===== config.mk =====
export PLATFORM = ihp-sg13g2
export DESIGN_NAME = pipe_chain_n
export DESIGN_NICKNAME = d
export VERILOG_FILES = /design/src/rtl/pipe_chain_pkg.sv /design/src/rtl/pipe_stage_reg.sv /design/src/rtl/pipe_chain_n.sv
export SDC_FILE = /design/constraint.sdc
export NUM_CORES = 1
export LEC_CHECK = 0
export ABC_AREA = 1
export BUFFER_PORTS_ARGS = -buffer_cell sg13g2_buf_4
export CORE_MARGIN = 18
export CORE_UTILIZATION = 50
export CTS_BUF_LIST = sg13g2_buf_8
export CTS_CLUSTER_SIZE = 5
export DETAILED_ROUTE_END_ITERATION = 16
export PLACE_DENSITY = 0.88
export SLEW_MARGIN = 5
export SYNTH_ARGS = -nofsm -noshare
export SYNTH_HDL_FRONTEND = slang
export SYNTH_HIERARCHICAL = 1
export SYNTH_SLANG_ARGS = --single-unit

===== constraint.sdc =====
create_clock -name clk -period 1.1 [get_ports clk]
set_input_delay 0.22 -clock clk [delete_from_list [all_inputs] [get_ports clk]]
set_output_delay 0.22 -clock clk [all_outputs]
set_load 0.01 [all_outputs]

===== src/rtl/pipe_chain_pkg.sv =====
// pipe_chain_pkg
//   Shared types for the parametrised pipeline skeleton.
//   - PIPE_STAGE_T(PW, DW)    : packed stage record {valid, pc, data}. It is
//                               a macro because the widths are parameters of
//                               the modules that use it.
//   - PIPE_STAGE_ZERO(PW, DW) : all-zero stage record (the flush and bubble value).
//   - flush_prio_e            : encoding of the FLUSH_WINS parameter.
//   - hold_bubble()           : bubble-insert condition between two adjacent stages.

`ifndef PIPE_CHAIN_PKG_SV
`define PIPE_CHAIN_PKG_SV

`define PIPE_STAGE_T(PW, DW) struct packed { logic valid; logic [(PW)-1:0] pc; logic [(DW)-1:0] data; }
`define PIPE_STAGE_ZERO(PW, DW) '{valid: 1'b0, pc: {(PW){1'b0}}, data: {(DW){1'b0}}}

package pipe_chain_pkg;

   // Which request wins when a stage sees stall and flush in the same cycle.
   typedef enum logic {
      PRIO_STALL = 1'b0,
      PRIO_FLUSH = 1'b1
   } flush_prio_e;

   // A stage that is not held gets a bubble when the stage feeding it is held.
   // Otherwise the held upstream content would be duplicated downstream.
   function automatic logic hold_bubble(input logic hold_up, input logic hold_here);
      return hold_up & ~hold_here;
   endfunction

endpackage

`endif


===== src/rtl/pipe_stage_reg.sv =====
// pipe_stage_reg
//   One pipeline stage register holding valid, pc and payload.
//   Ports:
//     clk, rst                  clock, asynchronous active-high reset
//     hold                      keep the current contents
//     flush                     load the zero record
//     bubble                    load the zero record instead of the source
//                               (only meaningful when not held)
//     src_valid/src_pc/src_data incoming record from the previous stage or fetch
//     valid/pc/data             registered stage contents
//   FLUSH_WINS selects whether hold or flush is checked first.

module pipe_stage_reg
   import pipe_chain_pkg::*;
#(
   parameter int PC_W       = 8,
   parameter int DATA_W     = 16,
   parameter int FLUSH_WINS = 0
) (
   input  logic              clk,
   input  logic              rst,
   input  logic              hold,
   input  logic              flush,
   input  logic              bubble,
   input  logic              src_valid,
   input  logic [PC_W-1:0]   src_pc,
   input  logic [DATA_W-1:0] src_data,
   output logic              valid,
   output logic [PC_W-1:0]   pc,
   output logic [DATA_W-1:0] data
);

   typedef `PIPE_STAGE_T(PC_W, DATA_W) stage_t;

   localparam stage_t      STAGE_ZERO = `PIPE_STAGE_ZERO(PC_W, DATA_W);
   localparam flush_prio_e PRIO       = (FLUSH_WINS != 0) ? PRIO_FLUSH : PRIO_STALL;

   stage_t src;
   stage_t load;
   stage_t nxt;
   stage_t q;

   assign src  = '{valid: src_valid, pc: src_pc, data: src_data};
   assign load = bubble ? STAGE_ZERO : src;

   always_comb begin
      nxt = q;
      if (PRIO == PRIO_FLUSH) begin
         if (flush) begin
            nxt = STAGE_ZERO;
         end else if (!hold) begin
            nxt = load;
         end
      end else begin
         if (hold) begin
            nxt = q;
         end else if (flush) begin
            nxt = STAGE_ZERO;
         end else begin
            nxt = load;
         end
      end
   end

   always_ff @(posedge clk or posedge rst) begin
      if (rst) begin
         q <= STAGE_ZERO;
      end else begin
         q <= nxt;
      end
   end

   assign valid = q.valid;
   assign pc    = q.pc;
   assign data  = q.data;

endmodule


===== src/rtl/pipe_chain_n.sv =====
// pipe_chain_n
//   Parametrised in-order pipeline control skeleton with a PC generator.
//   Ports:
//     clk, rst          clock, asynchronous active-high reset
//     stall_pc_i        hold the PC
//     stall_i[k]        stall request for stage k; it propagates upstream
//     flush_i[k]        flush request for stage k
//     fetch_valid_i     fetch_data_i (fetched at pc_o) is valid
//     redirect_i        redirect from the REDIRECT_STAGE resolver, with redirect_pc_i
//     pc_o              current PC
//     hold_o            effective per-stage hold (combinational)
//     stage_valid_o     per-stage valid
//     stage_pc_o        stage k at [k*PC_W +: PC_W]
//     stage_data_o      stage k at [k*DATA_W +: DATA_W]
//     retire_valid_o    last stage valid and leaving (combinational)
//     retire_count_o    retired-instruction count, wraps at 2^CNT_W

module pipe_chain_n
   import pipe_chain_pkg::*;
#(
   parameter int STAGES         = 5,
   parameter int PC_W           = 8,
   parameter int DATA_W         = 16,
   parameter int PC_WRAP        = 10,
   parameter int REDIRECT_STAGE = 2,
   parameter int FLUSH_WINS     = 0,
   parameter int CNT_W          = 16
) (
   input  logic                     clk,
   input  logic                     rst,
   input  logic                     stall_pc_i,
   input  logic [STAGES-1:0]        stall_i,
   input  logic [STAGES-1:0]        flush_i,
   input  logic                     fetch_valid_i,
   input  logic [DATA_W-1:0]        fetch_data_i,
   input  logic                     redirect_i,
   input  logic [PC_W-1:0]          redirect_pc_i,
   output logic [PC_W-1:0]          pc_o,
   output logic [STAGES-1:0]        hold_o,
   output logic [STAGES-1:0]        stage_valid_o,
   output logic [STAGES*PC_W-1:0]   stage_pc_o,
   output logic [STAGES*DATA_W-1:0] stage_data_o,
   output logic                     retire_valid_o,
   output logic [CNT_W-1:0]         retire_count_o
);

   localparam logic [PC_W-1:0] PC_WRAP_V = PC_W'(PC_WRAP);

   logic [STAGES-1:0] hold;
   logic [STAGES-1:0] fl;
   logic [STAGES-1:0] bubble;
   logic [STAGES-1:0] valid_q;
   logic [PC_W-1:0]   pc_s   [STAGES];
   logic [DATA_W-1:0] data_s [STAGES];
   logic              redirect_acc;
   logic [PC_W-1:0]   pc_q;
   logic [CNT_W-1:0]  retire_cnt_q;

   // A stall anywhere freezes that stage and everything younger than it.
   always_comb begin
      hold = '0;
      hold[STAGES-1] = stall_i[STAGES-1];
      for (int k = STAGES - 2; k >= 0; k--) begin
         hold[k] = stall_i[k] | hold[k+1];
      end
   end

   // A redirect cannot be taken while its resolving stage is frozen. The
   // requester keeps redirect_i up until it is taken.
   assign redirect_acc = redirect_i & ~hold[REDIRECT_STAGE];

   for (genvar k = 0; k < STAGES; k++) begin : g_stage
      logic              src_valid;
      logic [PC_W-1:0]   src_pc;
      logic [DATA_W-1:0] src_data;

      if (k < REDIRECT_STAGE) begin : g_redir_flush
         assign fl[k] = flush_i[k] | redirect_acc;
      end else begin : g_plain_flush
         assign fl[k] = flush_i[k];
      end

      if (k == 0) begin : g_head
         assign src_valid = fetch_valid_i;
         assign src_pc    = pc_q;
         assign src_data  = fetch_data_i;
         assign bubble[k] = 1'b0;
      end else begin : g_body
         assign src_valid = valid_q[k-1];
         assign src_pc    = pc_s[k-1];
         assign src_data  = data_s[k-1];
         assign bubble[k] = hold_bubble(hold[k-1], hold[k]);
      end

      pipe_stage_reg #(
         .PC_W       (PC_W),
         .DATA_W     (DATA_W),
         .FLUSH_WINS (FLUSH_WINS)
      ) u_stage (
         .clk       (clk),
         .rst       (rst),
         .hold      (hold[k]),
         .flush     (fl[k]),
         .bubble    (bubble[k]),
         .src_valid (src_valid),
         .src_pc    (src_pc),
         .src_data  (src_data),
         .valid     (valid_q[k]),
         .pc        (pc_s[k]),
         .data      (data_s[k])
      );

      assign stage_pc_o[k*PC_W +: PC_W]       = pc_s[k];
      assign stage_data_o[k*DATA_W +: DATA_W] = data_s[k];
   end

   // The redirect target is taken as-is. If it lies above PC_WRAP, the wrap
   // compare never matches and the PC wraps naturally at 2^PC_W.
   always_ff @(posedge clk or posedge rst) begin
      if (rst) begin
         pc_q <= '0;
      end else if (redirect_acc) begin
         pc_q <= redirect_pc_i;
      end else if (stall_pc_i | hold[0]) begin
         pc_q <= pc_q;
      end else if (pc_q == PC_WRAP_V) begin
         pc_q <= '0;
      end else begin
         pc_q <= pc_q + PC_W'(1);
      end
   end

   assign retire_valid_o = valid_q[STAGES-1] & ~hold[STAGES-1];

   always_ff @(posedge clk or posedge rst) begin
      if (rst) begin
         retire_cnt_q <= '0;
      end else if (retire_valid_o) begin
         retire_cnt_q <= retire_cnt_q + CNT_W'(1);
      end
   end

   assign pc_o           = pc_q;
   assign hold_o         = hold;
   assign stage_valid_o  = valid_q;
   assign retire_count_o = retire_cnt_q;

endmodule


After elaboration in Yosys (flattened, before gate mapping)

Cells that the tools add are included.

Reductions and logical operators: 0
Multipliers: 0
Add/subtract/negate cells: 2
Bitwise operators: 17
$lt $le $gt $ge: 0
Equality and inequality tests: 2
Muxes and demuxes: 12
Divide/modulo/power cells: 0
Shift-type cells: 0

Operators by type and width:

| kind                    | number |
|---|---|
| $mux W25                | 9 |
| $mux W8                 | 3 |
| $add A16 B1 Y16 const B | 1 |
| $add A8 B1 Y8 const B   | 1 |
| $eq A8 B4 Y1 const B    | 1 |
| $or A1 B1 Y1            | 7 |
| $and A1 B1 Y1           | 6 |
| $not A1 Y1              | 4 |
| $ne A2 B2 Y1 const B    | 1 |

Memories: 0
Output and inout port bits: 155
Memory bits (read-only): 0
Latch bits: 0
Bits in writable memories: 0
Flip-flop bits (word level): 149

Logic depth before layout (Yosys ltp)

Gate-level depths: netlist (run 1).

Word-level depth: 7
Mapped depth: 9
Mapped depth without buffers: 9

By module

The synthesis (run 1) kept the hierarchy.

By module, submodules not included:

| module         | instances | area an instance (µm²) | cells each | sequential area each (µm²) |
|---|---|---|---|---|
| pipe_stage_reg | 5         | 2282.5                 | 160        | 1224.7 |
| pipe_chain_n   | 1         | 2287.8                 | 149        | 1175.7 |

Worst setup path before layout (run 1)

OpenSTA, ideal clock, no wires.

Path type: flip-flop to flip-flop
From: register retire_cnt_q[4] (netlist: retire_count_o[4])
To: register retire_cnt_q[15] (netlist: retire_count_o[15])
Cell stages (with the launch flop): 9
Slack: -0.002 ns
Setup time: 0.118 ns
Data required time: 0.982 ns
Arrival: 0.984 ns
Cell sequence: dfrbpq_1 nand2_1 nor2_1 nand3_1 nor3_2 nand3_1 nor2b_1 nand3_1 nand2_1

Word-level cells in the longest chain between the ends: 1

Ends and longest elaborated chain:

| what                   | RTL line            | source |
|---|---|---|
| start, declared        | pipe_chain_n.sv:57  | `logic [CNT_W-1:0] retire_cnt_q;` |
| start signal, assigned | pipe_chain_n.sv:139 | `retire_cnt_q <= retire_cnt_q + CNT_W'(1);` |
| $add A16 B1 Y16        | pipe_chain_n.sv:139 |  |

No other way between the ends.
A chain may end at the register's enable or synchronous reset.

Worst setup path in the final report (run 1)

From: register retire_cnt_q[3] (netlist: retire_count_o[3])
To: register retire_cnt_q[15] (netlist: retire_count_o[15])

Same word-level chain as after synthesis.

==> flow_summary.json, run 1 <==
{
  "required_ns": 1.28,
  "synthesis.area_sq_um": 13700,
  "reg2reg_slack_ns": -0.003,
  "route.detailed.drc": 0,
  "power.density_nw_per_um2": 764,
  "cts_tree": "done",
  "grt_pass1_vias": 6588,
  "relSlewSlack_pct": 90.5,
  "clock_tree.root_cell": "buf_8",
  "start_kind": "register",
  "metal4_length_um": 711,
  "routed-wl-metal3_um": 12000,
  "top_usage_layer": "Metal2",
  "worst_hold_path_type": "input pin to register",
  "globalRoutemetal3Util_pct": 14.5,
  "seq_power_share_pct": 56.2,
  "finalSetupViolCount": 1,
  "fp.dieW_um": 202,
  "wire_per_inst_um": 21.7,
  "avgSynthCellArea_sq_um": 14.4,
  "ys_ff_latch": 149,
  "power_mw": 13.9,
  "maxCapViolCount": 0,
  "numPortBuffers": 193,
  "rsz0062_at_grt": "true",
  "worst_pin_slew_ns": 0.237,
  "cts.sinks": 149,
  "clockPowerShare_pct": 35.4,
  "drive_gt1_share_pct": 25.3,
  "dieArea_sq_um": 40600,
  "utilization_pct": 68.0,
  "htreeDepth": 5,
  "grt_max_degree": 17,
  "worstPathMaxFanout": 2,
  "grt-ovfl-total": 0,
  "chipHeight_um": 202,
  "vdd_drop_max_mv": 22.1,
  "grt_util_metal4_pct": 0,
  "wl_metal2_um": 15300,
  "pin_count": 194,
  "drv_fanout": 1,
  "sw_frac_of_total_pct": 17.1,
  "ant_nets": 0,
  "yosysUniqueCellTypes": 27,
  "final_cell_mix": "nand2_1, buf_4, inv_1",
  "fmax_ghz": 0.907,
  "rows": 43,
  "fin_crit_ns": 1.10,
  "grt_pass1_wl_um": 43000,
  "syn_inst": 949,
  "insertion_delay_ns": 0.30,
  "stdcell_count": 1292,
  "syn_nets": 988,
  "synth_seq_area_share_pct": 53.3,
  "yosysWarningCount": 8,
  "dp.final_hpwl_um": 22400,
  "antenna_cells": 0,
  "vias": 6545,
  "power_frac_comb_pct": 8.3,
  "setup_ws_ns": -0.00284,
  "hold_slack_ns": 0.0935,
  "gp_congestion": 0.563,
  "cp-end-kind": "register",
  "path_clk_slew_ns": 0.03,
  "clock_path_buffers": 3,
  "worstSetupPathType": "register to register",
  "start_util_pct": 51.0,
  "hold_buffers": 0,
  "drt_pass1_iterations": 4,
  "drv_slew": 0,
  "arrival_ns": 1.28,
  "area_growth_pct": 33.3,
  "nWellTaps": 0,
  "dpl_worst_slack_ns": -0.204,
  "skew_ns": 0.00478,
  "status": "complete, but fails checks",
  "dp.cells": 1228,
  "violations": "max-fanout violations, negative setup slack",
  "grtUsagemetal2_pct": 23.6,
  "final_common_cell": "nand2_1",
  "leakage_nw": 684,
  "drt_iter0_markers": 256,
  "numCtsBuffers": 49,
  "detail_route.wirelength_um": 28100,
  "fin_nets": 1322,
  "p_int_mw": 11.6,
  "antenna_found_initial": 0,
  "p_sw_mw": 2.39,
  "grt_usage_pct": 9.27,
  "viasPerCell": 5.07,
  "core-area_sq_um": 26800,
  "final_hold_viol_count": 0,
  "post-route-period-util_pct": 100
}
==> area by class of cell <==
cell class	instances	area, sq um
clock buffers	49	1160
flip-flops and latches	149	7310
tie cells	1	7.26
fillers	1277	8580
repair buffers	329	4220
inverters	150	822
clock inverters	11	59.9
multi-input cells	603	4690
==> synthesized netlist by cell type (all sizes together) <==
library cell,count,share of area [%]
a221oi,1,0.11
nand2,396,21
a21oi,8,0.53
xnor2,7,0.74
a22oi,3,0.24
buf,46,6.9
o21ai,6,0.40
tielo,1,0.053
inv,150,6.0
nand4,3,0.24
nand3b,1,0.093
nor3,5,0.44
nand3,6,0.40
dfrbpq,149,53
xor2,6,0.64
nor2b,8,0.56
nor4,2,0.16
nand2b,3,0.20
nor2,148,8.0
==> metrics by stage <==
step	area [sq um]	TNS, ns
after floorplan	13700	0
after global placement	16900	-0.716
after detailed placement	16900	-5.77
after CTS	18200	0
after global routing	18300	-0.294
final	18300	-0.00284
==> path summary, 6_finish.rpt <==
kind | to | depth (start not counted) | startpoint
max reg2reg | retire_count_o[15] | 9 | retire_count_o[3]
max in group asynchronous | g_stage[0].u_stage/data[1] | 4 | rst
max | retire_count_o[15] | 9 | retire_count_o[3]
min reg2reg | g_stage[4].u_stage/data[5] | 2 | g_stage[4].u_stage/data[5]
min in group asynchronous | g_stage[0].u_stage/pc[7] | 2 | rst
min | pc_o[3] | 3 | redirect_pc_i[3]
==> repair_timing <==
item | 4_1_cts | 5_1_grt
resized for setup | 5 | 11
endpoints found under the setup margin | 5 | 11
setup buffers | 3 | 2
pin swaps | 3 | 11
==> per-layer routing <==
layer	vias to the layer above	part of all wire, %
Metal5	-	0
Metal1	3559	-
Metal4	0	2.5
Metal2	2883	55
Metal3	103	43
==> cells by family (layout without fill, tap and decap cells) <==
family                 count (synthesis)  in the layout  share of synthesized area (%)
AND/OR/NAND/NOR                      572            572                           31.1
buffers and inverters                196            539                           12.9
AO/OA/AOI/OAI                         18             18                           1.27
other                                  1              1                         0.0530
flip-flops                           149            149                           53.3
XOR/XNOR                              13             13                           1.38
==> critical path, stage by stage, from the launching register on <==
cell and delay [ns]:
dfrbpq_2 0.19, nand2_2 0.05, nor2_2 0.08, nand3_1 0.15, buf_1 0.12, nor4_2 0.10, buf_2 0.11, nand4_1 0.08
nand2_1 0.05, nand2_1 0.05
==> state kept, by name, summed over array words and instances (netlist names) <==
signal / flops
retire_count_o: 16
g_stage.u_stage/data: 80
g_stage.u_stage/pc: 40
pc_o: 8
g_stage.u_stage/valid: 5
==> power groups by stage <==
stage,Clock [mW],Combinational (mW),Sequential (mW)
after floorplan,0,0.503,7.91
after global placement,0,1.12,7.89
final,4.94,1.16,7.84
after global routing,5.27,1.27,7.87
after CTS,5.00,1.16,7.84
after detailed placement,0,1.15,7.90
Power figures use the tool's default switching activity.
==> run 2: changes to the inputs <==
--- a/config.mk
+++ b/config.mk
@@ -6,13 +6,14 @@
 export NUM_CORES = 1
 export LEC_CHECK = 0
 export ABC_AREA = 1
+export ABC_CLOCK_PERIOD_IN_PS = 1100
 export BUFFER_PORTS_ARGS = -buffer_cell sg13g2_buf_4
 export CORE_MARGIN = 18
-export CORE_UTILIZATION = 50
+export CORE_UTILIZATION = 40
 export CTS_BUF_LIST = sg13g2_buf_8
 export CTS_CLUSTER_SIZE = 5
 export DETAILED_ROUTE_END_ITERATION = 16
-export PLACE_DENSITY = 0.88
+export PLACE_DENSITY = 0.74
 export SLEW_MARGIN = 5
 export SYNTH_ARGS = -nofsm -noshare
 export SYNTH_HDL_FRONTEND = slang
==> run 2 against run 1 <==
  * Worst hold slack worse by 0.0056 ns
  * Clock power is essentially flat
  * The flow still finishes with violations (max-fanout violations, negative setup slack)
  * Combinational power is essentially flat
  * Largest power group unchanged
  * Flip-flop and latch count unchanged
  * Via count increased by 0.21%
  * Critical path depth is 1 higher
  * Largest cell class unchanged
  * Sequential power barely moved
==> flow_summary.json, run 2 (same netlist as run 1, synthesis figures left out) <==
{
  "setup_ws_ns": -0.0423,
  "arrival_ns": 1.32,
  "htreeDepth": 5,
  "worst_hold_path_type": "input pin to register",
  "post-route-period-util_pct": 104,
  "worstPathMaxFanout": 3,
  "grt_pass1_wl_um": 43300,
  "slowest_delay_ns": 0.19,
  "detail_route.wirelength_um": 28300,
  "power_mw": 14.0,
  "cp_common_cell": "buf_1",
  "drv_slew": 0,
  "maxCapViolCount": 0,
  "path_buf_inv": 5,
  "path_clk_slew_ns": 0.03,
  "nWellTaps": 0,
  "ant_nets": 0,
  "clock_tree.root_cell": "buf_8",
  "worst_pin_slew_ns": 0.232,
  "numPortBuffers": 193,
  "wire_per_inst_um": 21.7,
  "crit_chain": "nand2_2 -> nor2_2 -> nand3_1 -> buf_4 -> nor3_2 -> buf_1 -> buf_1 -> buf_1 -> buf_1 -> xnor2_1",
  "crit_slowest_cell": "dfrbpq_2",
  "leakage_nw": 1070,
  "final_common_cell": "nand2_1",
  "drive_gt1_share_pct": 25.3,
  "drv_fanout": 1,
  "crit_family": "buffers and inverters",
  "stdcell_count": 1301,
  "skew_ns": 0.00765,
  "area_growth_pct": 33.9,
  "chipHeight_um": 221,
  "antenna_cells": 0,
  "clock_path_buffers": 3,
  "status": "complete, but fails checks",
  "vdd_drop_max_mv": 13.5,
  "core-area_sq_um": 33500,
  "grt_usage_pct": 7.66,
  "violations": "max-fanout violations, negative setup slack",
  "largest_register_ffs": 80,
  "drt_pass1_iterations": 5,
  "fill_cells": 1932,
  "vias": 6559,
  "antenna_found_initial": 0,
  "route.detailed.drc": 0,
  "fp.dieW_um": 221,
  "reg2reg_slack_ns": -0.04,
  "final_cell_mix": "nand2_1, buf_4, inv_1",
  "dieArea_sq_um": 48900,
  "relSlewSlack_pct": 90.7,
  "numCtsBuffers": 49,
  "fin_crit_ns": 1.14,
  "cts.sinks": 149,
  "viasPerCell": 5.04,
  "final_hold_viol_count": 0,
  "finalSetupViolCount": 2,
  "required_ns": 1.28,
  "metal4_length_um": 760,
  "fmax_ghz": 0.875,
  "dp.cells": 1234,
  "gp_congestion": 0.560,
  "cts_tree": "done",
  "start_util_pct": 40.9,
  "power.density_nw_per_um2": 761,
  "rsz0062_at_grt": "true",
  "routed-wl-metal3_um": 11800,
  "drt_iter0_markers": 337,
  "insertion_delay_ns": 0.31,
  "wl_metal2_um": 15700,
  "grt_max_degree": 17,
  "fin_nets": 1331,
  "cp-end-kind": "register",
  "grt-ovfl-total": 0,
  "rows": 48,
  "pin_count": 194,
  "start_kind": "register",
  "worstSetupPathType": "register to register",
  "dp.final_hpwl_um": 22700,
  "grt_pass1_vias": 6554
}
==> run 2: changes by cell type in the layout (fill, tap and decap cells not counted), moves of 2 or more <==
cell / delta
nor2b_2: -2
nor2b_1: +2
buf_8: +4
buf_1: +6
==> run 2: power breakdown <==
group	internal (mW)	switching, mW
Sequential	7.68	0.159
Combinational	0.597	0.553
Clock	3.28	1.69
Total	11.6	2.40
==> run 2: path summary, 6_finish.rpt <==
check	startpoint	end	cells past startpoint
worst min register to register	g_stage[4].u_stage/data[0]	g_stage[4].u_stage/data[0]	2
min in group asynchronous	rst	retire_count_o[6]	2
worst min-delay path	redirect_pc_i[3]	pc_o[3]	3
worst max register to register	retire_count_o[3]	retire_count_o[11]	10
worst max-delay path	retire_count_o[3]	retire_count_o[11]	10
max in group asynchronous	rst	g_stage[3].u_stage/data[3]	3
==> run 2: timing repair <==
| item | 4_1_cts | 5_1_grt |
|---|---|---|
| hold buffers | 0 | 0 |
| resized for setup | 8 | 12 |
| pin swaps | 4 | 8 |
| gates cloned | 0 | 0 |
| setup buffers | 6 | 5 |
| endpoints found under the setup margin | 5 | 11 |
==> run 2: routing by layer <==
metal / track usage, % / up-vias / part of all wire [%]
Metal5: 0 / - / 0
Metal3: 11.7 / 115 / 42
Metal2: 19.7 / 2869 / 56
Metal1: - / 3575 / -
Metal4: 0.0810 / 0 / 2.7
==> run 2: final cells by class <==
class                      count  area, sq um  area share, %
sequential                   149         7310           39.8
timing repair buffer         338         4320           23.5
inverter                     150          822           4.48
clock buffer                  49         1160           6.30
tie                            1         7.26         0.0396
multi-input combinational    603         4680           25.5
clock inverter                11         59.9          0.326
==> run 2: per-stage QoR <==
stage / setup slack, ns / hold WS (ns) / instance area [sq um] / utilization (%) / setup TNS [ns]
after floorplan: 0.000375 / 0.278 / 13700 / - / 0
after global placement: -0.0890 / 0.284 / 17000 / 50.7 / -3.86
after detailed placement: -0.0933 / 0.283 / 17000 / 50.7 / -4.21
after CTS: 0.000942 / 0.0694 / 18300 / 54.5 / 0
after global routing: -0.106 / 0.0666 / 18300 / 54.7 / -0.350
final: -0.0423 / 0.0879 / 18300 / 54.7 / -0.0678
==> run 2: worst reg2reg max path, delay by kind of cell, from the launching register on <==
family / cells / stage delay (ns)
buffers and inverters: 5 / 0.41
XOR/XNOR: 1 / 0.08
flip-flops: 1 / 0.19
AND/OR/NAND/NOR: 4 / 0.35
